### config.mk
export PLATFORM = asap7
export DESIGN_NAME = mc_ctrl
export DESIGN_NICKNAME = d
export VERILOG_FILES = /design/src/rtl/mc_ctrl.sv
export SDC_FILE = /design/constraint.sdc
export NUM_CORES = 1
export LEC_CHECK = 0
export ABC_AREA = 1
export ABC_CLOCK_PERIOD_IN_PS = 195
export BUFFER_PORTS_ARGS = -buffer_cell BUFx4_ASAP7_75t_R
export CELL_PAD_IN_SITES_DETAIL_PLACEMENT = 1
export CELL_PAD_IN_SITES_GLOBAL_PLACEMENT = 2
export CORE_MARGIN = 1
export CORE_UTILIZATION = 27
export CORNER = BC
export DETAILED_ROUTE_END_ITERATION = 10
export GPL_TIMING_DRIVEN = 0
export HOLD_SLACK_MARGIN = 8.0
export PLACE_DENSITY = 0.78
export REMOVE_ABC_BUFFERS = 1
export SYNTH_ARGS = -nofsm -noshare
export SYNTH_HDL_FRONTEND = slang
export SYNTH_SLANG_ARGS = --single-unit
### constraint.sdc
# times in ps, capacitances in fF
create_clock -name clk -period 195 [get_ports clk]
set_clock_uncertainty 5 [all_clocks]
set_input_delay 9.75 -clock clk [delete_from_list [all_inputs] [get_ports clk]]
set_output_delay 9.75 -clock clk [all_outputs]
set_load 1 [all_outputs]
### src/rtl/mc_ctrl.sv
// Multi-cycle MIPS control FSM: sequences FETCH/DECODE/EXE/MEM/WB one instruction at a time.
// Outputs are combinational from state and ins; lw/sw stall MEM_WAIT extra cycles in the memory state.
module mc_ctrl #(
    parameter int unsigned MEM_WAIT = 0
) (
    input  logic        clk,
    input  logic        rst,
    input  logic [31:0] ins,
    input  logic        zero,
    output logic        pcWr,
    output logic        irWr,
    output logic        regWr,
    output logic        memWr,
    output logic [1:0]  regDst,
    output logic        aluSrc,
    output logic [4:0]  aluOp,
    output logic        extOp,
    output logic [1:0]  memToReg,
    output logic [1:0]  npcSel,
    output logic [3:0]  state,
    output logic        illegal
);

    typedef enum logic [3:0] {
        S_FETCH   = 4'd0,
        S_DECODE  = 4'd1,
        S_EXE_R   = 4'd2,
        S_EXE_I   = 4'd3,
        S_MEM_ADR = 4'd4,
        S_MEM_RD  = 4'd5,
        S_MEM_WR  = 4'd6,
        S_WB_MEM  = 4'd7,
        S_WB_ALU  = 4'd8,
        S_BRANCH  = 4'd9,
        S_JUMP    = 4'd10
    } state_t;

    localparam logic [4:0] ALU_ADD = 5'd0;
    localparam logic [4:0] ALU_SUB = 5'd1;
    localparam logic [4:0] ALU_AND = 5'd2;
    localparam logic [4:0] ALU_OR  = 5'd3;
    localparam logic [4:0] ALU_SLT = 5'd4;
    localparam logic [4:0] ALU_SLL = 5'd5;
    localparam logic [4:0] ALU_LUI = 5'd6;

    localparam logic [5:0] OP_RTYPE = 6'b000000;
    localparam logic [5:0] OP_ORI   = 6'b001101;
    localparam logic [5:0] OP_ADDIU = 6'b001001;
    localparam logic [5:0] OP_LUI   = 6'b001111;
    localparam logic [5:0] OP_LW    = 6'b100011;
    localparam logic [5:0] OP_SW    = 6'b101011;
    localparam logic [5:0] OP_BEQ   = 6'b000100;
    localparam logic [5:0] OP_J     = 6'b000010;
    localparam logic [5:0] OP_JAL   = 6'b000011;

    localparam logic [5:0] FN_ADDU = 6'b100001;
    localparam logic [5:0] FN_SUBU = 6'b100011;
    localparam logic [5:0] FN_AND  = 6'b100100;
    localparam logic [5:0] FN_OR   = 6'b100101;
    localparam logic [5:0] FN_SLT  = 6'b101010;
    localparam logic [5:0] FN_SLL  = 6'b000000;
    localparam logic [5:0] FN_JR   = 6'b001000;

    localparam logic [3:0] WAIT_LAST = 4'(MEM_WAIT);

    state_t     cur;
    logic [3:0] cnt;
    logic [5:0] op;
    logic [5:0] funct;
    logic       is_rtype;
    logic       r_arith;
    logic       is_jr;
    logic       i_arith;
    logic       is_mem;
    logic       is_lw;
    logic       is_beq;
    logic       is_j;
    logic       is_jal;
    logic       supported;
    logic       cnt_done;
    logic [4:0] alu_r;
    logic [4:0] alu_i;
    logic       ext_i;
    logic       unused_ins;

    assign op         = ins[31:26];
    assign funct      = ins[5:0];
    assign unused_ins = ^ins[25:6];

    assign is_rtype = (op == OP_RTYPE);
    assign r_arith  = is_rtype && (funct == FN_ADDU || funct == FN_SUBU || funct == FN_AND ||
                                   funct == FN_OR   || funct == FN_SLT  || funct == FN_SLL);
    assign is_jr    = is_rtype && (funct == FN_JR);
    assign i_arith  = (op == OP_ORI) || (op == OP_ADDIU) || (op == OP_LUI);
    assign is_lw    = (op == OP_LW);
    assign is_mem   = is_lw || (op == OP_SW);
    assign is_beq   = (op == OP_BEQ);
    assign is_j     = (op == OP_J);
    assign is_jal   = (op == OP_JAL);
    assign supported = r_arith || is_jr || i_arith || is_mem || is_beq || is_j || is_jal;
    assign cnt_done = (cnt == WAIT_LAST);

    always_comb begin
        alu_r = ALU_ADD;
        case (funct)
            FN_ADDU: alu_r = ALU_ADD;
            FN_SUBU: alu_r = ALU_SUB;
            FN_AND:  alu_r = ALU_AND;
            FN_OR:   alu_r = ALU_OR;
            FN_SLT:  alu_r = ALU_SLT;
            FN_SLL:  alu_r = ALU_SLL;
            default: alu_r = ALU_ADD;
        endcase
    end

    // ori zero-extends, addiu sign-extends, lui ignores the extender.
    always_comb begin
        alu_i = ALU_ADD;
        ext_i = 1'b0;
        case (op)
            OP_ORI:   alu_i = ALU_OR;
            OP_ADDIU: begin alu_i = ALU_ADD; ext_i = 1'b1; end
            OP_LUI:   alu_i = ALU_LUI;
            default:  alu_i = ALU_ADD;
        endcase
    end

    always_ff @(posedge clk or posedge rst) begin
        if (rst) begin
            cur <= S_FETCH;
            cnt <= 4'd0;
        end else begin
            cnt <= 4'd0;
            case (cur)
                S_FETCH:  cur <= S_DECODE;
                S_DECODE: begin
                    if (r_arith)            cur <= S_EXE_R;
                    else if (i_arith)       cur <= S_EXE_I;
                    else if (is_mem)        cur <= S_MEM_ADR;
                    else if (is_beq)        cur <= S_BRANCH;
                    else if (is_j || is_jal || is_jr) cur <= S_JUMP;
                    else                    cur <= S_FETCH;
                end
                S_EXE_R:   cur <= S_WB_ALU;
                S_EXE_I:   cur <= S_WB_ALU;
                S_MEM_ADR: cur <= is_lw ? S_MEM_RD : S_MEM_WR;
                S_MEM_RD: begin
                    if (cnt_done) cur <= S_WB_MEM;
                    else          cnt <= cnt + 4'd1;
                end
                S_MEM_WR: begin
                    if (cnt_done) cur <= S_FETCH;
                    else          cnt <= cnt + 4'd1;
                end
                S_WB_MEM:  cur <= S_FETCH;
                S_WB_ALU:  cur <= S_FETCH;
                S_BRANCH:  cur <= S_FETCH;
                S_JUMP:    cur <= S_FETCH;
                default:   cur <= S_FETCH;
            endcase
        end
    end

    assign state = cur;

    always_comb begin
        pcWr     = 1'b0;
        irWr     = 1'b0;
        regWr    = 1'b0;
        memWr    = 1'b0;
        regDst   = 2'b00;
        aluSrc   = 1'b0;
        aluOp    = ALU_ADD;
        extOp    = 1'b0;
        memToReg = 2'b00;
        npcSel   = 2'b00;
        illegal  = 1'b0;
        case (cur)
            S_FETCH: begin
                irWr = 1'b1;
                pcWr = 1'b1;
            end
            S_DECODE: illegal = !supported;
            S_EXE_R:  aluOp = alu_r;
            S_EXE_I: begin
                aluSrc = 1'b1;
                aluOp  = alu_i;
                extOp  = ext_i;
            end
            S_WB_ALU: begin
                regWr = 1'b1;
                if (is_rtype) begin
                    regDst = 2'b01;
                    aluOp  = alu_r;
                end else begin
                    aluSrc = 1'b1;
                    aluOp  = alu_i;
                    extOp  = ext_i;
                end
            end
            S_MEM_ADR, S_MEM_RD: begin
                aluSrc = 1'b1;
                extOp  = 1'b1;
            end
            S_MEM_WR: begin
                aluSrc = 1'b1;
                extOp  = 1'b1;
                memWr  = cnt_done;
            end
            S_WB_MEM: begin
                aluSrc   = 1'b1;
                extOp    = 1'b1;
                regWr    = 1'b1;
                memToReg = 2'b01;
            end
            S_BRANCH: begin
                aluOp  = ALU_SUB;
                extOp  = 1'b1;
                pcWr   = zero;
                npcSel = 2'b01;
            end
            S_JUMP: begin
                pcWr = 1'b1;
                if (is_jr) begin
                    npcSel = 2'b11;
                end else begin
                    npcSel = 2'b10;
                    if (is_jal) begin
                        regWr    = 1'b1;
                        regDst   = 2'b10;
                        memToReg = 2'b10;
                    end
                end
            end
            default: ;
        endcase
        // Reset must suppress any write from an aborted instruction within the same cycle.
        if (rst) begin
            pcWr     = 1'b0;
            irWr     = 1'b0;
            regWr    = 1'b0;
            memWr    = 1'b0;
            regDst   = 2'b00;
            aluSrc   = 1'b0;
            aluOp    = ALU_ADD;
            extOp    = 1'b0;
            memToReg = 2'b00;
            npcSel   = 2'b00;
            illegal  = 1'b0;
        end
    end

endmodule

Yosys cells after proc, flatten, opt, wreduce, memory -nomap -nowiden
Index checks and enable logic that the tools add are counted.

Flip-flop bits (word level): 8. Latch bits: 0. Memory bits (writable): 0. Memory bits (read-only): 0. Output and inout port bits: 22. Memories kept: 0.

Add/sub/neg operators: 1. Multipliers: 0. Div/mod/pow operators: 0. Order comparisons: 0. Equality and inequality tests: 26. Shift operators: 0. Mux-type cells: 45. Bitwise gates (word level): 0. Reduce and logical (&&, ||, !) cells: 30.

Operators with widths (number): equality test 6 bit (second input constant) (7); 2-to-1 mux 4 bit (9); equality test 6 x 4 -> 1 bit (second input constant) (4); case mux 4 bit (6 select lines) (1); case mux 5 bit (4 select lines) (1); 2-to-1 mux 1 bit (17); equality test 4 x 3 -> 1 bit (second input constant) (4); logical OR 1 bit (16); case mux 3 bit (5 select lines) (1); equality test 4 bit (second input constant) (3); equality test 6 x 2 -> 1 bit (second input constant) (2); logical NOT 6 bit (2); 2-to-1 mux 2 bit (6); case mux 2 bit (2 select lines) (3); 2-to-1 mux 5 bit (2); OR reduction 5 bit (2); equality test 4 x 2 -> 1 bit (second input constant) (2); logical NOT 4 bit (2); OR reduction 2 bit (4); equality test 6 x 3 -> 1 bit (second input constant) (1); case mux 1 bit (2 select lines) (3); case mux 3 bit (2 select lines) (1); adder 4 x 1 -> 4 bit (second input constant) (1); equality test 4 x 1 -> 1 bit (second input constant) (1); other kinds (5) (7).

Longest topological paths before layout
Gate-level depths: netlist of the first run.

Word-level depth: 16. Depth in mapped cells: 8. Gate-level depth less buffers: 8.

Worst setup path after synthesis of the first run
OpenSTA, ideal clock, no wires.

Kind: register to output. Start point: register cur[3], in the netlist state[3]. End point: output illegal. Arrival: 156.2 ps. Data required time: 180.2 ps. Setup slack: 24.1 ps. Cell stages (with the launch flop): 6. Cells stage by stage: DFFASRHQNx1 -> AND2x2 -> AND3x2 -> INVx1 -> OR4x1 -> NOR2x1.

Longest elaborated chain between the ends: 3.

Ends and longest elaborated chain: start, declared (line 66) `state_t cur;`; start signal, assigned (line 146) `S_MEM_ADR: cur <= is_lw ? S_MEM_RD : S_MEM_WR;`; equality test 4 x 1 -> 1 bit (line 178) `case (cur)`; 2-to-1 mux 1 bit (line 178); 2-to-1 mux 1 bit (line 238) `if (rst) begin`; end, declared (line 21) `output logic illegal`.

No other way between the ends.

Worst setup path in the final report of the first run
Same ends and word-level chain as after synthesis.

==> results.yml, run 1 <==
status:
  outcome: "finished with violations"
  violated_checks: "setup timing"
timing:
  final_slew_violations: 0
  max_freq_mhz: 4690
  hold_vio_cnt_final: 0
  post-route-period-util: 1.09
  maxSlewHeadroom: 0.689
  timing.final.setup_violations: 9
  totalNegativeSetupSlack_ps: -115
  worst_slew_pin_slew_ps: 99.4
  finalWorstPathRequiredPeriod_ps: 213
  grt_setup_unrepaired: "true"
  fin_ws_ps: -18.2
yosys:
  synth_ff_type: "DFFASRHQNx1"
  synth_compound_area_frac: 0.180
  synthesized_area_fraction_occupied_by_xor_and_xnor_cells: 0.0101
  post_synthesis_cell_count: 144
  synth.cell_area_um2: 15.8
  count_of_yosys_warnings_during_synthesis: 1
  synth-adder-area-share: 0
  mean_post_synth_cell_area_um2: 0.110
  ys_ff_latch: 8
  post-synth-top-area-cell: "DFFASRHQNx1"
  synth_simple_gate_area_frac: 0.491
  synth_cell_types: 34
  postSynth.asyncResetShare: 1.00
  dominant_combinational_cell_family_by_area_after_synthesis: "simple AND/OR/NAND/NOR gates"
  synth.top_cells.by_area: "DFFASRHQNx1, NOR2x1, NAND3x1"
  yosysTopAreaCellShare: 0.192
  yosysSeqAreaShare: 0.192
critical_path:
  critPathRequiredTime_ps: 180
  critical_path.startpoint_type: "flop"
  crit_path_kind: "flop to output port"
  cp_max_fo: 5
  kind_of_end_point_of_the_critical_path: "output port"
  worstPathArrival_ps: 198
detailed_routing:
  final_antenna_net_count: 0
  avgViaCountPerCell: 5.46
  drtIter0Drc: 1
  totalWireLength_um: 390
  post-route-drc-count: 0
  route.vias.total: 1366
  post_drt_wl_per_cell_um: 1.56
  drt_pass1_iterations: 2
floorplanning:
  coreArea_um2: 57.6
  start_util: 0.275
  boundaryPins: 57
  dieArea_um2: 93.3
  placement_rows: 28
  dieWidth_um: 9.66
  die_h_um: 9.66
global_route:
  globalRoute.totalOverflow: 0
  grt_usage: 0.0552
  number_of_global_route_vias_before_repair: 1442
  grt_max_degree: 19
  wire_length_of_the_first_global_routing_pass_um: 647
final_layout:
  antenna_cells: 0
  final_cell_count_no_fill: 250
  postLayoutCoreUtil: 0.389
  area_of_combinational_cells_with_multiple_inputs_um2: 11.0
  register_area_um2: 3.03
  finish.net_count: 231
  layout-drive-gt1-share: 0.423
  layout.filler_cells: 409
  area_growth_from_synthesis_to_layout_pct: 41.4
  fin_area_um2: 22.4
power:
  power.ir.vdd_worst_v: 0.00319
  power_mw: 0.522
  static_leakage_nw: 14.4
  power-per-cell-area_nw_per_um2: 23300
cts:
  worst_skew_pair.late_latency_ps: 28
  clkTransAtPathRegs_ps: 11
  clockBufferDepth: 2
  cts_buffers: 3
  clock-sinks: 8
  htree_num_levels: 1
  cts_tree: "built"
  clock-root-buffer: "BUFx2"
placed_design:
  io_buffer_count: 34
  place.gp.congestion: 0.488
  detailedPlacementHpwl_um: 329
  dpl-instance-area_um2: 20.7
  place_inst: 235
job:
  maxCapViolations: 0
min_path:
  worst_hold_path_type: "input port to flop"
-- cells in the mapped netlist (2+ instances only) --
library cell / count
AOI21x1: 8
OR4x1: 2
AND4x1: 3
NOR2x2: 4
BUFx2: 3
NOR2x1: 18
AND3x1: 13
AO21x2: 2
INVx1: 21
AND2x2: 8
NAND3x1: 9
NAND2x1: 11
DFFASRHQNx1: 8
BUFx3: 3
OA21x2: 2
AO21x1: 5
INVx2: 2
NAND2x2: 2
OAI21x1: 4
INVx4: 2
-- state kept, by name, indices dropped and copies added, names as in the netlist --
name / count
cnt: 4
state: 4
-- worst max-delay path, stage by stage (launching register included) --
cell	delay, ps
DFFASRHQNx1	56
AND2x4	21
AND3x2	26
INVx1	11
OR4x1	29
NOR2x1	9
BUFx4	18
-- routing by layer --
metal	track usage	wire length (um)	vias to the layer above
M7	0	0	-
M6	0	0	0
M5	0.0175	15	0
M4	0.0163	22	25
M3	0.126	209	60
M2	0.105	143	723
M1	-	-	558
-- final timing paths --
| path | cells past startpoint | slack [ps] | end | from |
|---|---|---|---|---|
| max reg2reg | 8 | 12 | state[2] | state[3] |
| min in group asynchronous | 3 | 18 | state[2] | rst |
| min reg2reg | 1 | 45 | cnt[0] | cnt[0] |
| max | 6 | -18 | illegal | state[3] |
| min | 5 | 15 | state[1] | ins[29] |
| max in group asynchronous | 3 | 147 | cnt[2] | rst |
-- layout make-up --
type                            count  area share
Clock buffer                        3     0.00977
Inverter                           26      0.0599
Multi-Input combinational cell    101       0.492
Sequential cell                     8       0.135
Tap cell                           56      0.0729
Tie cell                           10      0.0195
Timing Repair Buffer               46       0.211
-- cells in the final DEF (no fill, tap or decap), drive strengths merged, types with 2 or more instances in the layout --
cell type  netlist  final
AND2             9      9
AND3            14     14
AND4             4      4
AO21             7      7
AO221            2      2
AOI21            8      8
BUF              7     49
DFFASRHQN        8      8
INV             26     26
NAND2           13     13
NAND3            9      9
NOR2            22     22
OA21             2      2
OAI21            4      4
OR4              2      2
TIEHI            1      8
TIELO            1      2
-- metrics by stage --
step | hold WS, ps | worst slack [ps]
after detailed placement | 36.0 | -6.27
after global routing | 15.9 | -26.0
after floorplan | 8.79 | 22.9
after global placement | 35.9 | -5.54
final | 15.4 | -18.2
after CTS | 14.9 | -20.4
-- power by group --
part	switching (mW)	total, mW	internal [mW]
Sequential	0.00978	0.0733	0.0635
Combinational	0.206	0.408	0.202
Clock	0.0208	0.0414	0.0206
-- logic make-up after synthesis --
| kind of cell | count (synthesis) |
|---|---|
| simple gates | 75 |
| buf+inv | 33 |
| compound gates | 25 |
| flops | 8 |
| other cells | 2 |
| xor+xnor | 1 |
-- repair_timing --
action,CTS,global route
endpoints found under the hold margin,8,0
hold buffers,1,0
pin swaps,7,3
setup buffers,8,4
gates resized for setup,11,1
setup endpoints to repair,11,11
Note: power is estimated with default switching activity, not from simulation.
==> run 2, diff against run 1 <==
Settings changed: CELL_PAD_IN_SITES_DETAIL_PLACEMENT 1 to default, CELL_PAD_IN_SITES_GLOBAL_PLACEMENT 2 to default, CORE_UTILIZATION 27 to 30, PLACE_DENSITY 0.78 to 0.54.
==> run 2 against run 1 <==
  * Clock power fell by 1%
  * Critical path depth is 4 higher
  * Count of clock-buffer cells in the layout unchanged
  * Final cell count down 0.40%
  * Largest cell class unchanged
  * Core utilization rose by 5.9 points
  * Register-to-register slack worse by 2 ps
  * The run still ends with setup timing unresolved
==> results.yml, run 2 (synthesis gave the netlist of run 1 again) <==
cts:
  htree_num_levels: 1
  clock-root-buffer: "BUFx2"
  worst_skew_pair.late_latency_ps: 27
  clkTransAtPathRegs_ps: 11
  clockBufferDepth: 2
  clock-sinks: 8
  cts_buffers: 3
  cts_tree: "built"
final_layout:
  finish.net_count: 234
  commonest_cells_after_routing_fill_and_taps_aside: "BUFx4, INVx1, NOR2x1, AND3x1, BUFx3"
  postLayoutCoreUtil: 0.448
  final_cell_count_no_fill: 249
  antenna_cells: 0
  layout-drive-gt1-share: 0.431
  area_growth_from_synthesis_to_layout_pct: 43.7
  layout.cells.most_common: "BUFx4"
  fin_area_um2: 22.8
global_route:
  wire_length_of_the_first_global_routing_pass_um: 575
  globalRoute.totalOverflow: 0
  grt_max_degree: 19
  grt_usage: 0.0507
  number_of_global_route_vias_before_repair: 1317
timing:
  worst_slew_pin_slew_ps: 98.5
  grt_setup_unrepaired: "true"
  timing.final.setup_violations: 8
  finalWorstPathRequiredPeriod_ps: 214
  maxSlewHeadroom: 0.692
  max_freq_mhz: 4670
  post-route-period-util: 1.10
  final_slew_violations: 0
  fin_ws_ps: -19.3
  hold_vio_cnt_final: 0
floorplanning:
  dieArea_um2: 85.8
  dieWidth_um: 9.26
  start_util: 0.312
  boundaryPins: 57
  die_h_um: 9.26
  placement_rows: 26
  coreArea_um2: 50.8
power:
  static_leakage_nw: 15.1
  power-per-cell-area_nw_per_um2: 24400
  power.ir.vdd_worst_v: 0.00417
placed_design:
  place_inst: 231
  place.gp.congestion: 0.508
  dpl-instance-area_um2: 20.5
  io_buffer_count: 34
  detailedPlacementHpwl_um: 290
detailed_routing:
  post_drt_wl_per_cell_um: 1.38
  m2Wirelength_um: 132
  avgViaCountPerCell: 5.41
  totalWireLength_um: 344
  route.m3.wl_um: 170
  drtIter0Drc: 14
  route.vias.total: 1348
  drt_pass1_iterations: 4
  post-route-drc-count: 0
  final_antenna_net_count: 0
  detailroute.wirelength.m4_um: 28
critical_path:
  kind_of_end_point_of_the_critical_path: "output port"
  cp_max_fo: 4
  crit_path_kind: "flop to output port"
  critical_path.startpoint_type: "flop"
  critical_path.slowest_cell: "DFFASRHQNx1"
  crit_buf_inv: 3
  critPathRequiredTime_ps: 180
  timing.critical_path.cells: "BUFx6f > INVx4 > NOR2x2 > NAND2x2 > NOR2x2 > AO21x2 > AND2x4 > NAND2x2 > AOI21x1 > BUFx4f"
  reg2reg_depth: 8
  worstPathArrival_ps: 200
  critical-path-top-delay-family: "simple AND/OR/NAND/NOR gates"
  critical_path_depth: 10
  cp_slowest_stage_delay_ps: 42
job:
  maxCapViolations: 0
min_path:
  whs_path_depth: 5
  worst_hold_path_type: "input port to flop"
status:
  outcome: "finished with violations"
  violated_checks: "setup timing"
run 2: cell count changes in the layout (fill, tap and decap cells not counted):
cell	before	now
AND3x2	1	0
INVx3	0	1
BUFx4f	4	7
BUFx6f	3	4
AND3x4	0	1
INVx2	4	3
BUFx4	29	26
BUFx3	9	11
run 2: worst reg2reg max path, stage by stage (launching register included):
cell and delay (ps):
DFFASRHQNx1 56, BUFx3 25, INVx4 7, NOR2x2 8, INVx1 8, NOR2x1 11
AOI21x1 20, NOR2x2 15, AO221x2 28
run 2: layout make-up:
class / count / area (um^2)
clock buffers: 3 / 0.219
inverters: 26 / 1.36
flip-flops and latches: 8 / 3.03
repair buffers: 49 / 5.09
well taps: 52 / 1.52
multi-input cells: 101 / 11.1
fillers: 278 / 28.0
tie cells: 10 / 0.437
run 2: report_power, final:
| group | switching (mW) | total (mW) | leakage, nW | internal, mW |
|---|---|---|---|---|
| Sequential | 0.00994 | 0.0734 | 0.823 | 0.0635 |
| Clock | 0.0203 | 0.0409 | 0.130 | 0.0206 |
| Combinational | 0.214 | 0.441 | 14.1 | 0.227 |
run 2: routing by layer:
| metal | up-vias | part of all wire | global-route usage |
|---|---|---|---|
| M7 | - | 0 | 0 |
| M6 | 0 | 0 | 0 |
| M5 | 0 | 0.035 | 0.0158 |
| M4 | 21 | 0.081 | 0.0255 |
| M3 | 63 | 0.49 | 0.104 |
| M2 | 700 | 0.38 | 0.101 |
| M1 | 564 | - | - |
run 2: path summary, 6_finish.rpt:
| path | startpoint | endpoint | slack, ps |
|---|---|---|---|
| min in group asynchronous | rst | state[3] | 18 |
| worst min-delay path | ins[29] | state[1] | 16 |
| worst max-delay path | state[2] | aluOp[0] | -19 |
| worst max register to register | state[3] | state[2] | 10 |
| max in group asynchronous | rst | cnt[3] | 148 |
| worst min register to register | cnt[0] | cnt[0] | 42 |
run 2: per-stage QoR:
step	hold WS (ps)	total power, mW	TNS [ps]	setup slack [ps]
3_3_place_gp	35.0	0.413	-22.2	-5.87
5_1_grt	16.3	0.576	-146	-26.5
3_5_place_dp	36.3	0.413	-20.5	-5.91
2_1_floorplan	8.79	0.317	0	22.9
4_1_cts	15.7	0.518	-120	-22.7
6_report	15.9	0.555	-89.8	-19.3
run 2: what timing repair did:
action	4_1_cts	5_1_grt
setup buffers	10	4
resized for setup	13	4
pin swaps	7	4
endpoints found under the hold margin	8	0
hold buffers	1	0
endpoints found under the setup margin	11	10
cloned	0	0
==> run 3, diff against run 2 <==
Settings changed: CORE_ASPECT_RATIO from default to 0.6.
==> run 3 against run 2 <==
  * The flow still finishes with violations (setup timing)
  * Core utilization down 1.0 points
  * Register-to-register slack about the same
  * Largest power group unchanged
  * Sequential power up 3.4%
  * Final cell count down 5.6%
  * Combinational power down 8.2%
  * Cell area down 3.0%
  * Total power down 6.3%
  * Via count up 5.1%
==> results.yml, run 3 (synthesis gave the netlist of run 1 again) <==
status:
  outcome: "finished with violations"
  violated_checks: "setup timing"
critical_path:
  rrSetupSlack_ps: 9
  regToRegEndpoint: "state[2]"
  cp_max_fo: 3
  critPathRequiredTime_ps: 180
  reg2reg_depth: 7
  worstPathArrival_ps: 198
  rr_startpoint: "state[2]"
  crit_path_kind: "flop to output port"
  kind_of_end_point_of_the_critical_path: "output port"
  critical_path.startpoint_type: "flop"
detailed_routing:
  avgViaCountPerCell: 6.03
  drtIter0Drc: 12
  detailroute.wirelength.m4_um: 42
  post-route-drc-count: 0
  final_antenna_net_count: 0
  route.m3.wl_um: 145
  totalWireLength_um: 375
  route.vias.total: 1417
  post_drt_wl_per_cell_um: 1.60
  m2Wirelength_um: 173
  drt_pass1_iterations: 3
timing:
  fin_ws_ps: -17.7
  hold_vio_cnt_final: 0
  timing.final.setup_violations: 10
  post-route-period-util: 1.09
  final_slew_violations: 0
  worst_slew_pin_slew_ps: 94.2
  grt_setup_unrepaired: "true"
  max_freq_mhz: 4700
  hold-worst-slack_ps: 16.7
  maxSlewHeadroom: 0.706
  totalNegativeSetupSlack_ps: -129
  finalWorstPathRequiredPeriod_ps: 213
final_layout:
  layout.cells.most_common: "BUFx4"
  final_cell_count_no_fill: 235
  antenna_cells: 0
  postLayoutCoreUtil: 0.438
  commonest_cells_after_routing_fill_and_taps_aside: "BUFx4, INVx1, NOR2x1, AND3x1"
  layout-drive-gt1-share: 0.421
  area_growth_from_synthesis_to_layout_pct: 39.4
  finish.net_count: 232
global_route:
  grt_usage: 0.0539
  wire_length_of_the_first_global_routing_pass_um: 605
  m4_track_utilization_from_global_routing: 0.0213
  globalRoute.totalOverflow: 0
  grt_max_degree: 19
  grt.m3_usage: 0.0868
  globalRoutem2Util: 0.145
  number_of_global_route_vias_before_repair: 1304
  grt-busiest-layer: "M2"
cts:
  clkTransAtPathRegs_ps: 10
  clock-root-buffer: "BUFx2"
  cts_tree: "built"
  worst_skew_pair.late_latency_ps: 27
  htree_num_levels: 1
  clock-sinks: 8
  clockBufferDepth: 2
  cts_buffers: 3
placed_design:
  pre_cts_slack_ps: -9.26
  place.gp.congestion: 0.564
  detailedPlacementHpwl_um: 322
  io_buffer_count: 34
  place_inst: 219
floorplanning:
  coreArea_um2: 50.4
  die_h_um: 7.63
  dieWidth_um: 11.4
  boundaryPins: 57
  placement_rows: 20
  start_util: 0.314
  dieArea_um2: 86.8
min_path:
  worst_hold_path_type: "input port to flop"
  whs_endpoint: "state[1]"
  hold_path.startpoint: "ins[29]"
  whs_path_depth: 5
power:
  static_leakage_nw: 14.5
  power.ir.vdd_worst_v: 0.0111
  power-per-cell-area_nw_per_um2: 23600
job:
  maxCapViolations: 0
==> run 3: final cells by class <==
cell class	count	area, um^2
multi-input cells	101	11.0
flip-flops and latches	8	3.03
repair buffers	47	4.88
fillers	284	28.4
tie cells	10	0.437
well taps	40	1.17
inverters	26	1.33
clock buffers	3	0.219
==> run 3: worst max-delay path: stages (launching register included) <==
cell and delay (ps):
DFFASRHQNx1 54, INVx4 11, NOR2x2 10, NAND2x2 11, NOR2x2 9, AO21x2 23
AND2x4 18, NAND2x2 9, AOI21x1 8, BUFx4f 14
==> run 3: repair_timing <==
action                     4_1_cts  5_1_grt
gates resized for setup         12        2
setup endpoints to repair       11       10
hold endpoints to repair         8        0
setup buffers                   11        2
hold buffers                     1        0
pin swaps                        7        2
==> run 3: power by group <==
part / switching (mW) / internal [mW] / leakage (nW)
Combinational: 0.204 / 0.201 / 13.6
Sequential: 0.0124 / 0.0635 / 0.823
Clock: 0.0188 / 0.0205 / 0.130
==> run 3: worst max-delay path by stage <==
stage                to     start  slack, ps
3_5_place_dp   aluOp[0]  state[3]         -9
2_1_floorplan  aluOp[0]  state[2]         23
4_1_cts        aluOp[0]  state[2]        -19
6_report       aluOp[0]  state[2]        -18
3_3_place_gp   aluOp[0]  state[3]         -7
5_1_grt        aluOp[0]  state[2]        -25
==> run 3: per-layer routing <==
layer,part of all wire,up-vias
M2,0.46,760
M1,-,560
M4,0.11,15
M7,0,-
M3,0.39,82
M6,0,0
M5,0.035,0
==> run 3: metrics by stage <==
stage / instance area (um^2) / power [mW]
finish: 22.1 / 0.520
CTS: 21.9 / 0.519
global placement: 20.2 / 0.414
floorplan: 15.6 / 0.317
global route: 22.1 / 0.542
detailed placement: 20.2 / 0.416
